## src/rtl/counter_window_arbiter_pkg.sv

```systemverilog
// Shared definitions for the counter window arbiter.
//   state_e  : window FSM states (IDLE -> CLEAR -> RUN -> REPORT -> IDLE)
//   wrap_inc : increment with wrap at n, used for the round-robin pointer
package cwa_pkg;

  typedef enum logic [1:0] {
    IDLE   = 2'd0,
    CLEAR  = 2'd1,
    RUN    = 2'd2,
    REPORT = 2'd3
  } state_e;

  function automatic int wrap_inc(input int v, input int n);
    return (v + 1 >= n) ? 0 : v + 1;
  endfunction

endpackage

```

## src/rtl/counter_window_arbiter_rr_arbiter.sv

```systemverilog
// Combinational round-robin arbiter.
// Picks the first set request at or after ptr_i, wrapping past the top.
// Ports:
//   req_i   [NREQ-1:0] request vector
//   ptr_i   [IW-1:0]   highest-priority index this round
//   gnt_o   [NREQ-1:0] one-hot grant, zero when no request
//   idx_o   [IW-1:0]   index of the granted request (0 when none)
//   valid_o            at least one request present
module rr_arbiter #(
  parameter int NREQ = 4,
  localparam int IW  = (NREQ > 1) ? $clog2(NREQ) : 1
) (
  input  logic [NREQ-1:0] req_i,
  input  logic [IW-1:0]   ptr_i,
  output logic [NREQ-1:0] gnt_o,
  output logic [IW-1:0]   idx_o,
  output logic            valid_o
);

  always_comb begin
    logic          found;
    logic [IW-1:0] cand;
    gnt_o   = '0;
    idx_o   = '0;
    valid_o = 1'b0;
    found   = 1'b0;
    cand    = '0;
    for (int off = 0; off < NREQ; off++) begin
      cand = IW'((int'(ptr_i) + off) % NREQ);
      if (!found && req_i[cand]) begin
        found       = 1'b1;
        gnt_o[cand] = 1'b1;
        idx_o       = cand;
      end
    end
    valid_o = found;
  end

endmodule

```

## src/rtl/counter_window_arbiter.sv

```systemverilog
// Shares one external up-counter between NREQ requesters. The winner of a
// round-robin pick gets the counter cleared, enabled for len cycles, and its
// captured count returned with a one-cycle done pulse.
// Handshake: req[i] is a level request that must stay high until done for
// that id; dropping it while its window runs cuts the window short (aborted).
// Ports:
//   clk, reset (sync, active-high)
//   req        [NREQ-1:0]       level requests
//   len        [NREQ*LEN_W-1:0] window lengths, slice i = len[i*LEN_W +: LEN_W]
//   grant      [NREQ-1:0]       one-hot current owner, 0 when idle
//   cnt_clear, cnt_enable       drives to the shared counter
//   cnt_value  [WIDTH-1:0]      shared counter output
//   done, done_id, aborted, result   completion report (valid with done)
//   state_dbg  [1:0]            current FSM state
module counter_window_arbiter
  import cwa_pkg::*;
#(
  parameter int NREQ  = 4,
  parameter int WIDTH = 8,
  parameter int LEN_W = 8,
  localparam int IW   = (NREQ > 1) ? $clog2(NREQ) : 1
) (
  input  logic                  clk,
  input  logic                  reset,
  input  logic [NREQ-1:0]       req,
  input  logic [NREQ*LEN_W-1:0] len,
  output logic [NREQ-1:0]       grant,
  output logic                  cnt_clear,
  output logic                  cnt_enable,
  input  logic [WIDTH-1:0]      cnt_value,
  output logic                  done,
  output logic [IW-1:0]         done_id,
  output logic                  aborted,
  output logic [WIDTH-1:0]      result,
  output logic [1:0]            state_dbg
);

  state_e            state_q, state_d;
  logic [NREQ-1:0]   grant_q, grant_d;
  logic [IW-1:0]     owner_q, owner_d;
  logic [IW-1:0]     ptr_q, ptr_d;
  logic [LEN_W-1:0]  remaining_q, remaining_d;
  logic              abort_q, abort_d;
  logic              done_q, done_d;
  logic [IW-1:0]     done_id_q, done_id_d;
  logic              aborted_q, aborted_d;
  logic [WIDTH-1:0]  result_q, result_d;

  logic [NREQ-1:0]   arb_gnt;
  logic [IW-1:0]     arb_idx;
  logic              arb_valid;
  logic [LEN_W-1:0]  len_arr [NREQ];

  for (genvar g = 0; g < NREQ; g++) begin : g_len
    assign len_arr[g] = len[g*LEN_W +: LEN_W];
  end

  rr_arbiter #(.NREQ(NREQ)) u_rr_arbiter (
    .req_i   (req),
    .ptr_i   (ptr_q),
    .gnt_o   (arb_gnt),
    .idx_o   (arb_idx),
    .valid_o (arb_valid)
  );

  always_comb begin
    state_d     = state_q;
    grant_d     = grant_q;
    owner_d     = owner_q;
    ptr_d       = ptr_q;
    remaining_d = remaining_q;
    abort_d     = abort_q;
    done_d      = 1'b0;
    done_id_d   = done_id_q;
    aborted_d   = aborted_q;
    result_d    = result_q;
    case (state_q)
      IDLE: begin
        if (arb_valid) begin
          grant_d     = arb_gnt;
          owner_d     = arb_idx;
          remaining_d = len_arr[arb_idx];
          abort_d     = 1'b0;
          state_d     = CLEAR;
        end
      end
      CLEAR: begin
        state_d = (remaining_q == '0) ? REPORT : RUN;
      end
      RUN: begin
        // Enable stays high through the cycle in which the owner's request
        // drops; the window ends at the following edge.
        remaining_d = remaining_q - LEN_W'(1);
        if (remaining_q == LEN_W'(1)) begin
          state_d = REPORT;
        end else if (!req[owner_q]) begin
          abort_d = 1'b1;
          state_d = REPORT;
        end
      end
      REPORT: begin
        // Counter is idle here, so cnt_value is the final window count.
        done_d    = 1'b1;
        done_id_d = owner_q;
        aborted_d = abort_q;
        result_d  = cnt_value;
        grant_d   = '0;
        ptr_d     = IW'(wrap_inc(int'(owner_q), NREQ));
        state_d   = IDLE;
      end
      default: state_d = IDLE;
    endcase
  end

  always_ff @(posedge clk) begin
    if (reset) begin
      state_q     <= IDLE;
      grant_q     <= '0;
      owner_q     <= '0;
      ptr_q       <= '0;
      remaining_q <= '0;
      abort_q     <= 1'b0;
      done_q      <= 1'b0;
      done_id_q   <= '0;
      aborted_q   <= 1'b0;
      result_q    <= '0;
    end else begin
      state_q     <= state_d;
      grant_q     <= grant_d;
      owner_q     <= owner_d;
      ptr_q       <= ptr_d;
      remaining_q <= remaining_d;
      abort_q     <= abort_d;
      done_q      <= done_d;
      done_id_q   <= done_id_d;
      aborted_q   <= aborted_d;
      result_q    <= result_d;
    end
  end

  assign grant      = grant_q;
  assign cnt_clear  = (state_q == CLEAR);
  assign cnt_enable = (state_q == RUN);
  assign done       = done_q;
  assign done_id    = done_id_q;
  assign aborted    = aborted_q;
  assign result     = result_q;
  assign state_dbg  = state_q;

endmodule

```

## config.mk

```make
export PLATFORM = ihp-sg13g2
export DESIGN_NAME = counter_window_arbiter
export DESIGN_NICKNAME = d
export VERILOG_FILES = /design/src/rtl/counter_window_arbiter_pkg.sv /design/src/rtl/counter_window_arbiter_rr_arbiter.sv /design/src/rtl/counter_window_arbiter.sv
export SDC_FILE = /design/constraint.sdc
export NUM_CORES = 1
export LEC_CHECK = 0
export ABC_CLOCK_PERIOD_IN_PS = 2300
export CAP_MARGIN = 30
export CORE_MARGIN = 22
export CORE_UTILIZATION = 65
export CTS_BUF_LIST = sg13g2_buf_4
export DETAILED_ROUTE_END_ITERATION = 10
export DONT_BUFFER_PORTS = 1
export GPL_TIMING_DRIVEN = 1
export PLACE_DENSITY = 0.93
export SLEW_MARGIN = 15
export SYNTH_ARGS = -nofsm -noshare
export SYNTH_HDL_FRONTEND = slang
export SYNTH_HIERARCHICAL = 1
export SYNTH_SLANG_ARGS = --single-unit
```

## constraint.sdc

```tcl
create_clock -name clk -period 2.3 [get_ports clk]
set_input_delay 0.46 -clock clk [delete_from_list [all_inputs] [get_ports clk]]
set_output_delay 0.46 -clock clk [all_outputs]
set_load 0.05 [all_outputs]
```

==> impl_summary.txt, run 1 <==
----------------------------------------------------
[Timing]
  Slew of the pin with the lowest slew margin ... slightly above 0.4 ns
  Worst-case clock skew ... ~0.005 ns
  Total negative slack ... 0 ns
  Clock period minus worst slack ... roughly 1.6 ns
  Final WS setup ... 0.686 ns
  Tcrit/Tclk final ... 70.2%
  Final-layout worst hold slack ... 0.286 ns
  Unrepaired setup endpoints after global routing ... no
  Final setup vio count ... 0
  Fin. Hold Viols ... 0
  Worst slew slack as a fraction of its limit ... a little over four fifths
  Final Slew Violations ... 0
  Number of max-fanout violations in the final report ... 0
  Maximum achievable frequency ... 0.620 GHz

[Setup path]
  CP max stage cell ... sg13g2_dfrbpq_1
  Worst setup EP type ... primary output
  Critical path start-end classification ... flop to primary output
  Combined buffer and inverter count along the critical path ... 2
  Kind of cell with the highest combined delay on the critical path ... buffers and inverters
  Critical Path AT ... 1.15 ns
  Reg-to-Reg Start ... ptr_q[1]
  Largest stage delay on the critical path ... 0.33 ns
  R2r setup slk ... 0.71 ns
  Startpoint type of the worst setup path ... flop
  Cells traversed along the worst timing path ... buf_1 > nand2b_1 > inv_1
  Endpoint required time on the critical path ... 1.84 ns
  Number of cells on the worst reg-to-reg path ... 10
  RR Endpoint ... remaining_q[7]
  Biggest fanout along the worst timing path ... 8

[Logic synthesis]
  Number of storage elements in the synthesis netlist ... 31
  Number of warning messages in the yosys log ... 4
  Sequential element share of the synthesized area ... 43.3%
  Avg Inst Size Synth ... between 15 and 20 sq um
  Mapped Cells ... 223
  Post-synthesis instance area ... ~3500 sq um
  Post-synthesis cell type count ... 30

[Routing]
  Number of nets still failing antenna checks after routing ... 0
  Wire length per cell ... 26.5 microns
  Vias after detailed routing ... 1645
  Detailed-route DRC error count ... 0
  Via/cell ratio ... 6.28
  Routed WL ... around 7000 microns
  Number of design-rule violations left by the first detailed-router iteration ... 129
  First-pass DRT Iterations ... 4

[Place]
  Hpwl dp ... about 5600 microns
  Final GP Congestion ... 0.616
  Number of input and output port buffers inserted ... 0
  Placement Setup Slack ... 0.600 ns

[Pwr]
  Total power density per cell area ... 352 nW/um^2
  Leakage ... 107 nW
  Sw Share ... 22.7%
  Net switching power ... 0.304 mW
  IR drop worst, VDD ... 4320 uV
  Part of the total power dissipated in sequential elements ... between 60% and 70%
  Clock power share ... 19.9%
  Cell internal power dissipation ... 1.03 mW
  Combinational share of power ... between 15 and 20%

[Layout]
  Most common cell after layout, fill and taps aside ... sg13g2_nand2_1
  Area growth from synthesis to final layout ... 8.22%
  Ratio of cells with drive above 1 in the final layout ... 5.34%
  Number of diodes added for antenna fixing ... 0
  Commonest cells after routing, fill and taps aside ... sg13g2_nand2_1, sg13g2_a21oi_1, sg13g2_dfrbpq_1, sg13g2_tiehi, sg13g2_inv_1
  End-of-flow core utilization ... 72.5%
  # nets final ... 309

[Clock tree]
  Hold buffer count at cts ... 0
  Clock latency at the later pin of the worst-skew pair ... roughly 0.21 ns
  Number of gates given a new drive strength after cts ... 0
  Clock transition time at the flip-flop clock pins of the worst setup and hold paths ... 0.04 ns
  Root Buffer Master ... sg13g2_buf_4
  Largest buffer count on any clock path ... 2
  Sink Count ... 31
  CTS tree ... done
  TritonCTS buffer count ... 9
  Post-CTS Setup Repair Bufs ... 0
  Clock H-tree levels ... 3

[Floorplanning]
  Top-level port count ... 66
  Effective utilization at floorplan ... roughly 67%
  Full die area ... 13800 sq um
  Standard-cell rows ... 19
  Die Span X ... 117 microns
  N_taps ... 0
  Height of the die ... 117 microns
  Area of the core ... 5240 sq um

[Job]
  Maximum Capacitance Violations ... 0

[Min path]
  Startpoint of the most critical hold path ... abort_q
  Cell depth of the worst hold path ... 2
  Hold EP ... aborted
  Class of the most critical hold timing path ... flop to flop

[GRT]
  Pin count of the biggest net entering global routing ... 33
  GRT Residual Overflow ... 0
  Total GRT Usage ... 7.04%
  Vias in the first global route ... 1694
  First-pass GRT wire length ... 10900 microns
  Antenna violations before repair ... 0

[Outcome]
  Result of the run ... complete, no violations

----------------------------------------------------
-- power by group through the flow --
stage | clock (mW) | combinational, mW | sequential, mW
floorplan | 0 | 0.205 | 0.839
detailed placement | 0 | 0.223 | 0.851
CTS | 0.271 | 0.224 | 0.844
global placement | 0 | 0.217 | 0.850
finish | 0.266 | 0.227 | 0.843
global route | 0.289 | 0.249 | 0.848
-- area by class of cell --
type,count,area [sq um]
clock buffer,9,131
clock inverter,1,5.44
fill,240,1440
inverter,19,105
multi-input combinational,160,1730
sequential,31,1520
tie,31,225
timing repair buffer,11,79.8
-- cells by family (layout without fill, tap and decap cells) --
group           Yosys count  in the layout  synth area share (%)
xor+xnor                  1              1                 0.414
simple gates             86             86                  20.6
compound gates           63             63                  18.0
flops                    31             31                  43.3
buf+inv                  31             40                  7.14
other cells               1             31                 0.207
mux                      10             10                  10.3
-- sequential cells by signal, summed over array words and instances, names as in the netlist --
signal	count
result	8
done	1
state_dbg	2
owner_q	2
grant	4
done_id	2
aborted	1
remaining_q	8
ptr_q	2
abort_q	1
-- synthesized netlist by cell type, drive strengths merged --
library cell | instances | area (sq um)
nor2b | 5 | 45.4
inv | 19 | 105
or2 | 2 | 20.0
dfrbpq | 31 | 1520
a21oi | 36 | 332
a221oi | 7 | 102
nor3 | 5 | 45.4
mux4 | 9 | 343
buf | 12 | 145
or4 | 1 | 14.5
a21o | 4 | 50.8
xor2 | 1 | 14.5
o21ai | 14 | 127
nand2 | 38 | 276
mux2 | 1 | 20.0
nand4 | 2 | 21.8
tiehi | 1 | 7.26
nor2 | 12 | 87.1
nand3b | 1 | 12.7
nor4 | 4 | 54.4
nand3 | 6 | 54.4
and2 | 3 | 27.2
a22oi | 2 | 21.7
nand2b | 7 | 63.5
-- routing by layer --
metal   global-route usage (%)  up-vias  share of wire [%]  routed length, microns
Metal2                    17.5      740                 51                    3530
Metal3                    11.4       41                 47                    3240
Metal1                       -      864                  -                       -
Metal5                       0        -                  0                       0
Metal4                       0        0                2.6                     182
-- worst max path at each step --
| stage | startpoint | to | slack (ns) | depth (start not counted) |
|---|---|---|---|---|
| finish | state_dbg[1] | cnt_enable | 0.69 | 3 |
| global route | state_dbg[1] | cnt_enable | 0.57 | 3 |
| CTS | state_dbg[1] | cnt_enable | 0.65 | 3 |
| detailed placement | req[0] | remaining_q[0] | 0.60 | 8 |
| global placement | req[1] | remaining_q[7] | 0.64 | 9 |
| floorplan | req[1] | remaining_q[0] | 0.82 | 8 |
-- worst register-to-register path: stages (launching register included) --
cell and delay, ns:
sg13g2_dfrbpq_1 0.25, sg13g2_buf_1 0.15, sg13g2_or2_2 0.11, sg13g2_nor2_1 0.04
sg13g2_a221oi_1 0.08, sg13g2_buf_1 0.25, sg13g2_buf_1 0.19, sg13g2_mux4_1 0.16
sg13g2_and2_1 0.08, sg13g2_a21oi_1 0.07, sg13g2_o21ai_1 0.06
-- metrics by stage --
step                      cells  area (sq um)  power (mW)
after floorplan             253          3730        1.04
after global placement      252          3660        1.07
after detailed placement    252          3660        1.07
after CTS                   262          3800        1.34
after global routing        262          3800        1.39
final                       262          3800        1.34
Note: power is estimated with default switching activity, not from simulation.
==> inputs of run 2 (changes only) <==
--- a/config.mk
+++ b/config.mk
@@ -5,15 +5,16 @@
 export SDC_FILE = /design/constraint.sdc
 export NUM_CORES = 1
 export LEC_CHECK = 0
-export ABC_CLOCK_PERIOD_IN_PS = 2300
+export ABC_AREA = 1
+export ABC_CLOCK_PERIOD_IN_PS = 1400
 export CAP_MARGIN = 30
 export CORE_MARGIN = 22
-export CORE_UTILIZATION = 65
+export CORE_UTILIZATION = 59
 export CTS_BUF_LIST = sg13g2_buf_4
 export DETAILED_ROUTE_END_ITERATION = 10
 export DONT_BUFFER_PORTS = 1
 export GPL_TIMING_DRIVEN = 1
-export PLACE_DENSITY = 0.93
+export PLACE_DENSITY = 0.89
 export SLEW_MARGIN = 15
 export SYNTH_ARGS = -nofsm -noshare
 export SYNTH_HDL_FRONTEND = slang
==> constraint.sdc (replaced) <==
create_clock -name clk -period 1.4 [get_ports clk]
set_input_delay 0.28 -clock clk [delete_from_list [all_inputs] [get_ports clk]]
set_output_delay 0.28 -clock clk [all_outputs]
set_load 0.05 [all_outputs]
==> impl_summary.txt, run 2 <==
----------------------------------------------------
[Setup path]
  RR Endpoint ... remaining_q[3]
  Endpoint required time on the critical path ... 1.50 ns
  Worst setup EP type ... flop
  Startpoint type of the worst setup path ... flop
  Capturing instance or port of the critical path ... remaining_q[3]
  Critical path launch point ... ptr_q[0]
  Number of cells on the worst reg-to-reg path ... 14
  R2r setup slk ... -0.20 ns
  Reg-to-Reg Start ... ptr_q[0]
  Critical path start-end classification ... flop to flop
  Critical Path AT ... between 1.5 and 2 ns
  Biggest fanout along the worst timing path ... 6

[Logic synthesis]
  Number of warning messages in the yosys log ... 4
  Sequential element share of the synthesized area ... between 30% and 40%
  Post-synthesis cell type count ... 29
  Most common flop cell mapped by yosys ... sg13g2_dfrbpq_1
  Most used standard cell by instance count after synthesis ... sg13g2_nand2_1
  Avg Inst Size Synth ... 12.5 sq um
  Post-synthesis instance area ... roughly 4200 sq um
  Mapped Cells ... 339
  Number of storage elements in the synthesis netlist ... 31
  Proportion of netlist area held by the largest area contributor ... a little over a third
  Dominant cell type by area after synthesis ... sg13g2_dfrbpq_1
  Most instantiated cells after synthesis ... sg13g2_nand2_1, sg13g2_inv_1, sg13g2_nor2_1
  Top area cells in the synthesized netlist ... sg13g2_dfrbpq_1, sg13g2_nand2_1, sg13g2_nand3_1

[Outcome]
  Violations in the final reports ... negative setup slack
  Result of the run ... finished, violations left

[GRT]
  First-pass GRT wire length ... 14700 microns
  GRT Residual Overflow ... 0
  Antenna violations before repair ... 0
  Vias in the first global route ... 2375
  Pin count of the biggest net entering global routing ... 19
  Total GRT Usage ... 8.05%

[Timing]
  Final Slew Violations ... 0
  Slew of the pin with the lowest slew margin ... roughly 0.25 ns
  Worst slew slack as a fraction of its limit ... 90.0%
  Final-layout worst hold slack ... 0.108 ns
  Final setup vio count ... 8
  Number of max-fanout violations in the final report ... 0
  Final WS setup ... -0.197 ns
  Unrepaired setup endpoints after global routing ... yes
  Clock period minus worst slack ... 1.60 ns
  Worst-case clock skew ... between 0.008 and 0.009 ns
  Tcrit/Tclk final ... 114%
  Fin. Hold Viols ... 0
  Total negative slack ... -1.34 ns
  Maximum achievable frequency ... 0.626 GHz

[Routing]
  Vias after detailed routing ... 2376
  Detailed-route DRC error count ... 0
  Wire length per cell ... ~22 microns
  Metal3 WL ... 4300 microns
  Metal4 WL ... 422 microns
  Number of design-rule violations left by the first detailed-router iteration ... 176
  Number of nets still failing antenna checks after routing ... 0
  Routed WL ... 9400 microns
  First-pass DRT Iterations ... 4
  DRT Metal2 WL ... 4680 microns
  Via/cell ratio ... ~5.5

[Layout]
  Area growth from synthesis to final layout ... 18.5%
  Cell area after layout ... 5000 sq um
  Commonest cells after routing, fill and taps aside ... sg13g2_nand2_1, sg13g2_inv_1, sg13g2_buf_1, sg13g2_nand3_1, sg13g2_nor2_1
  Ratio of cells with drive above 1 in the final layout ... a little under a fifth
  # nets final ... between 400 and 500
  Most common cell after layout, fill and taps aside ... sg13g2_nand2_1
  Number of diodes added for antenna fixing ... 0

[Floorplanning]
  Area of the core ... 7030 sq um
  Height of the die ... between 100 and 150 microns
  Full die area ... 16500 sq um
  Top-level port count ... 66
  N_taps ... 0
  Effective utilization at floorplan ... 60.1%
  Standard-cell rows ... 22
  Die Span X ... 129 microns

[Clock tree]
  Root Buffer Master ... sg13g2_buf_4
  Clock latency at the later pin of the worst-skew pair ... 0.22 ns
  Sink Count ... 31
  Clock transition time at the flip-flop clock pins of the worst setup and hold paths ... 0.04 ns
  Hold buffer count at cts ... 0
  Largest buffer count on any clock path ... 2
  CTS tree ... done
  TritonCTS buffer count ... 9
  Clock H-tree levels ... 3

[Place]
  Cell Area, Placed ... ~4600 sq um
  Final GP Congestion ... 0.629
  Number of input and output port buffers inserted ... 0
  Hpwl dp ... 7220 microns

[Min path]
  Cell depth of the worst hold path ... 1
  Class of the most critical hold timing path ... input pin to flop

[Pwr]
  Leakage ... 152 nW
  IR drop worst, VDD ... 9680 uV
  Total power density per cell area ... 839 nW/um^2

[Job]
  Maximum Capacitance Violations ... 0

----------------------------------------------------
==> run 2: cell count changes after synthesis, sizes merged, moves of 4 or more <==
| cell | previous run | this run |
|---|---|---|
| nand2 | 38 | 84 |
| nor2 | 12 | 43 |
| nand3 | 6 | 33 |
| inv | 19 | 43 |
| mux4 | 9 | 0 |
| o21ai | 14 | 23 |
| a221oi | 7 | 0 |
| nand2b | 7 | 13 |
| a21oi | 36 | 31 |
| a21o | 4 | 0 |
| nor4 | 4 | 0 |
==> run 2: cell families after synthesis <==
group,after synthesis,synth area share [%]
AO/OA/AOI/OAI,59,12.9
XOR/XNOR,3,1.03
flip-flops,31,36.0
other,1,0.172
AND/OR/NAND/NOR,188,37.9
buffers and inverters,57,12.0
==> run 2: final cells by class <==
cell class | instances | area (sq um)
Sequential cell | 31 | 1520
Multi-Input combinational cell | 250 | 2280
Fill cell | 353 | 2020
Clock inverter | 7 | 38.1
Clock buffer | 9 | 131
Inverter | 43 | 265
Tie cell | 31 | 225
Timing Repair Buffer | 58 | 550
==> run 2: worst min-delay path by stage <==
stage,to,from
CTS,remaining_q[7],reset
detailed placement,abort_q,abort_q
global placement,abort_q,abort_q
floorplan,abort_q,abort_q
finish,remaining_q[2],reset
global route,remaining_q[2],reset
==> run 2: per-stage QoR <==
stage	setup WS (ns)	instances	total power [mW]	utilization (%)
after floorplan	0.00419	369	3.04	-
after global placement	-0.0799	401	3.34	65.1
after detailed placement	-0.143	401	3.40	65.1
after CTS	-0.126	427	4.02	69.5
after global routing	-0.308	429	4.47	71.2
final	-0.197	429	4.20	71.2
==> run 2: layer usage <==
metal	vias up	part of all wire (%)	GRT usage, %
Metal1	1248	-	-
Metal2	1044	50	20.3
Metal3	84	46	12.8
Metal4	0	4.5	0
Metal5	-	0	0
==> run 2: worst max-delay path, stage by stage, from the launching register on <==
cell and delay, ns:
sg13g2_dfrbpq_2 0.24, sg13g2_buf_8 0.09, sg13g2_xor2_1 0.11, sg13g2_buf_1 0.09
sg13g2_nand2_1 0.07, sg13g2_nand2_2 0.06, sg13g2_nand2_2 0.06, sg13g2_nor2b_2 0.09
sg13g2_a21oi_2 0.16, sg13g2_buf_2 0.14, sg13g2_a21oi_1 0.08, sg13g2_nand2_1 0.06
sg13g2_nand3_1 0.09, sg13g2_nand3_1 0.05, sg13g2_a21oi_1 0.06
==> run 2: power breakdown <==
part | internal, mW | switching (mW) | total [mW]
Sequential | 1.50 | 0.246 | 1.75
Clock | 0.250 | 0.235 | 0.486
Combinational | 0.792 | 1.17 | 1.96
Total | 2.55 | 1.65 | 4.20
==> run 2: timing repair <==
action	CTS	global route
gates resized for setup	16	20
endpoints found under the setup margin	8	16
pin swaps	7	9
setup buffers	10	8
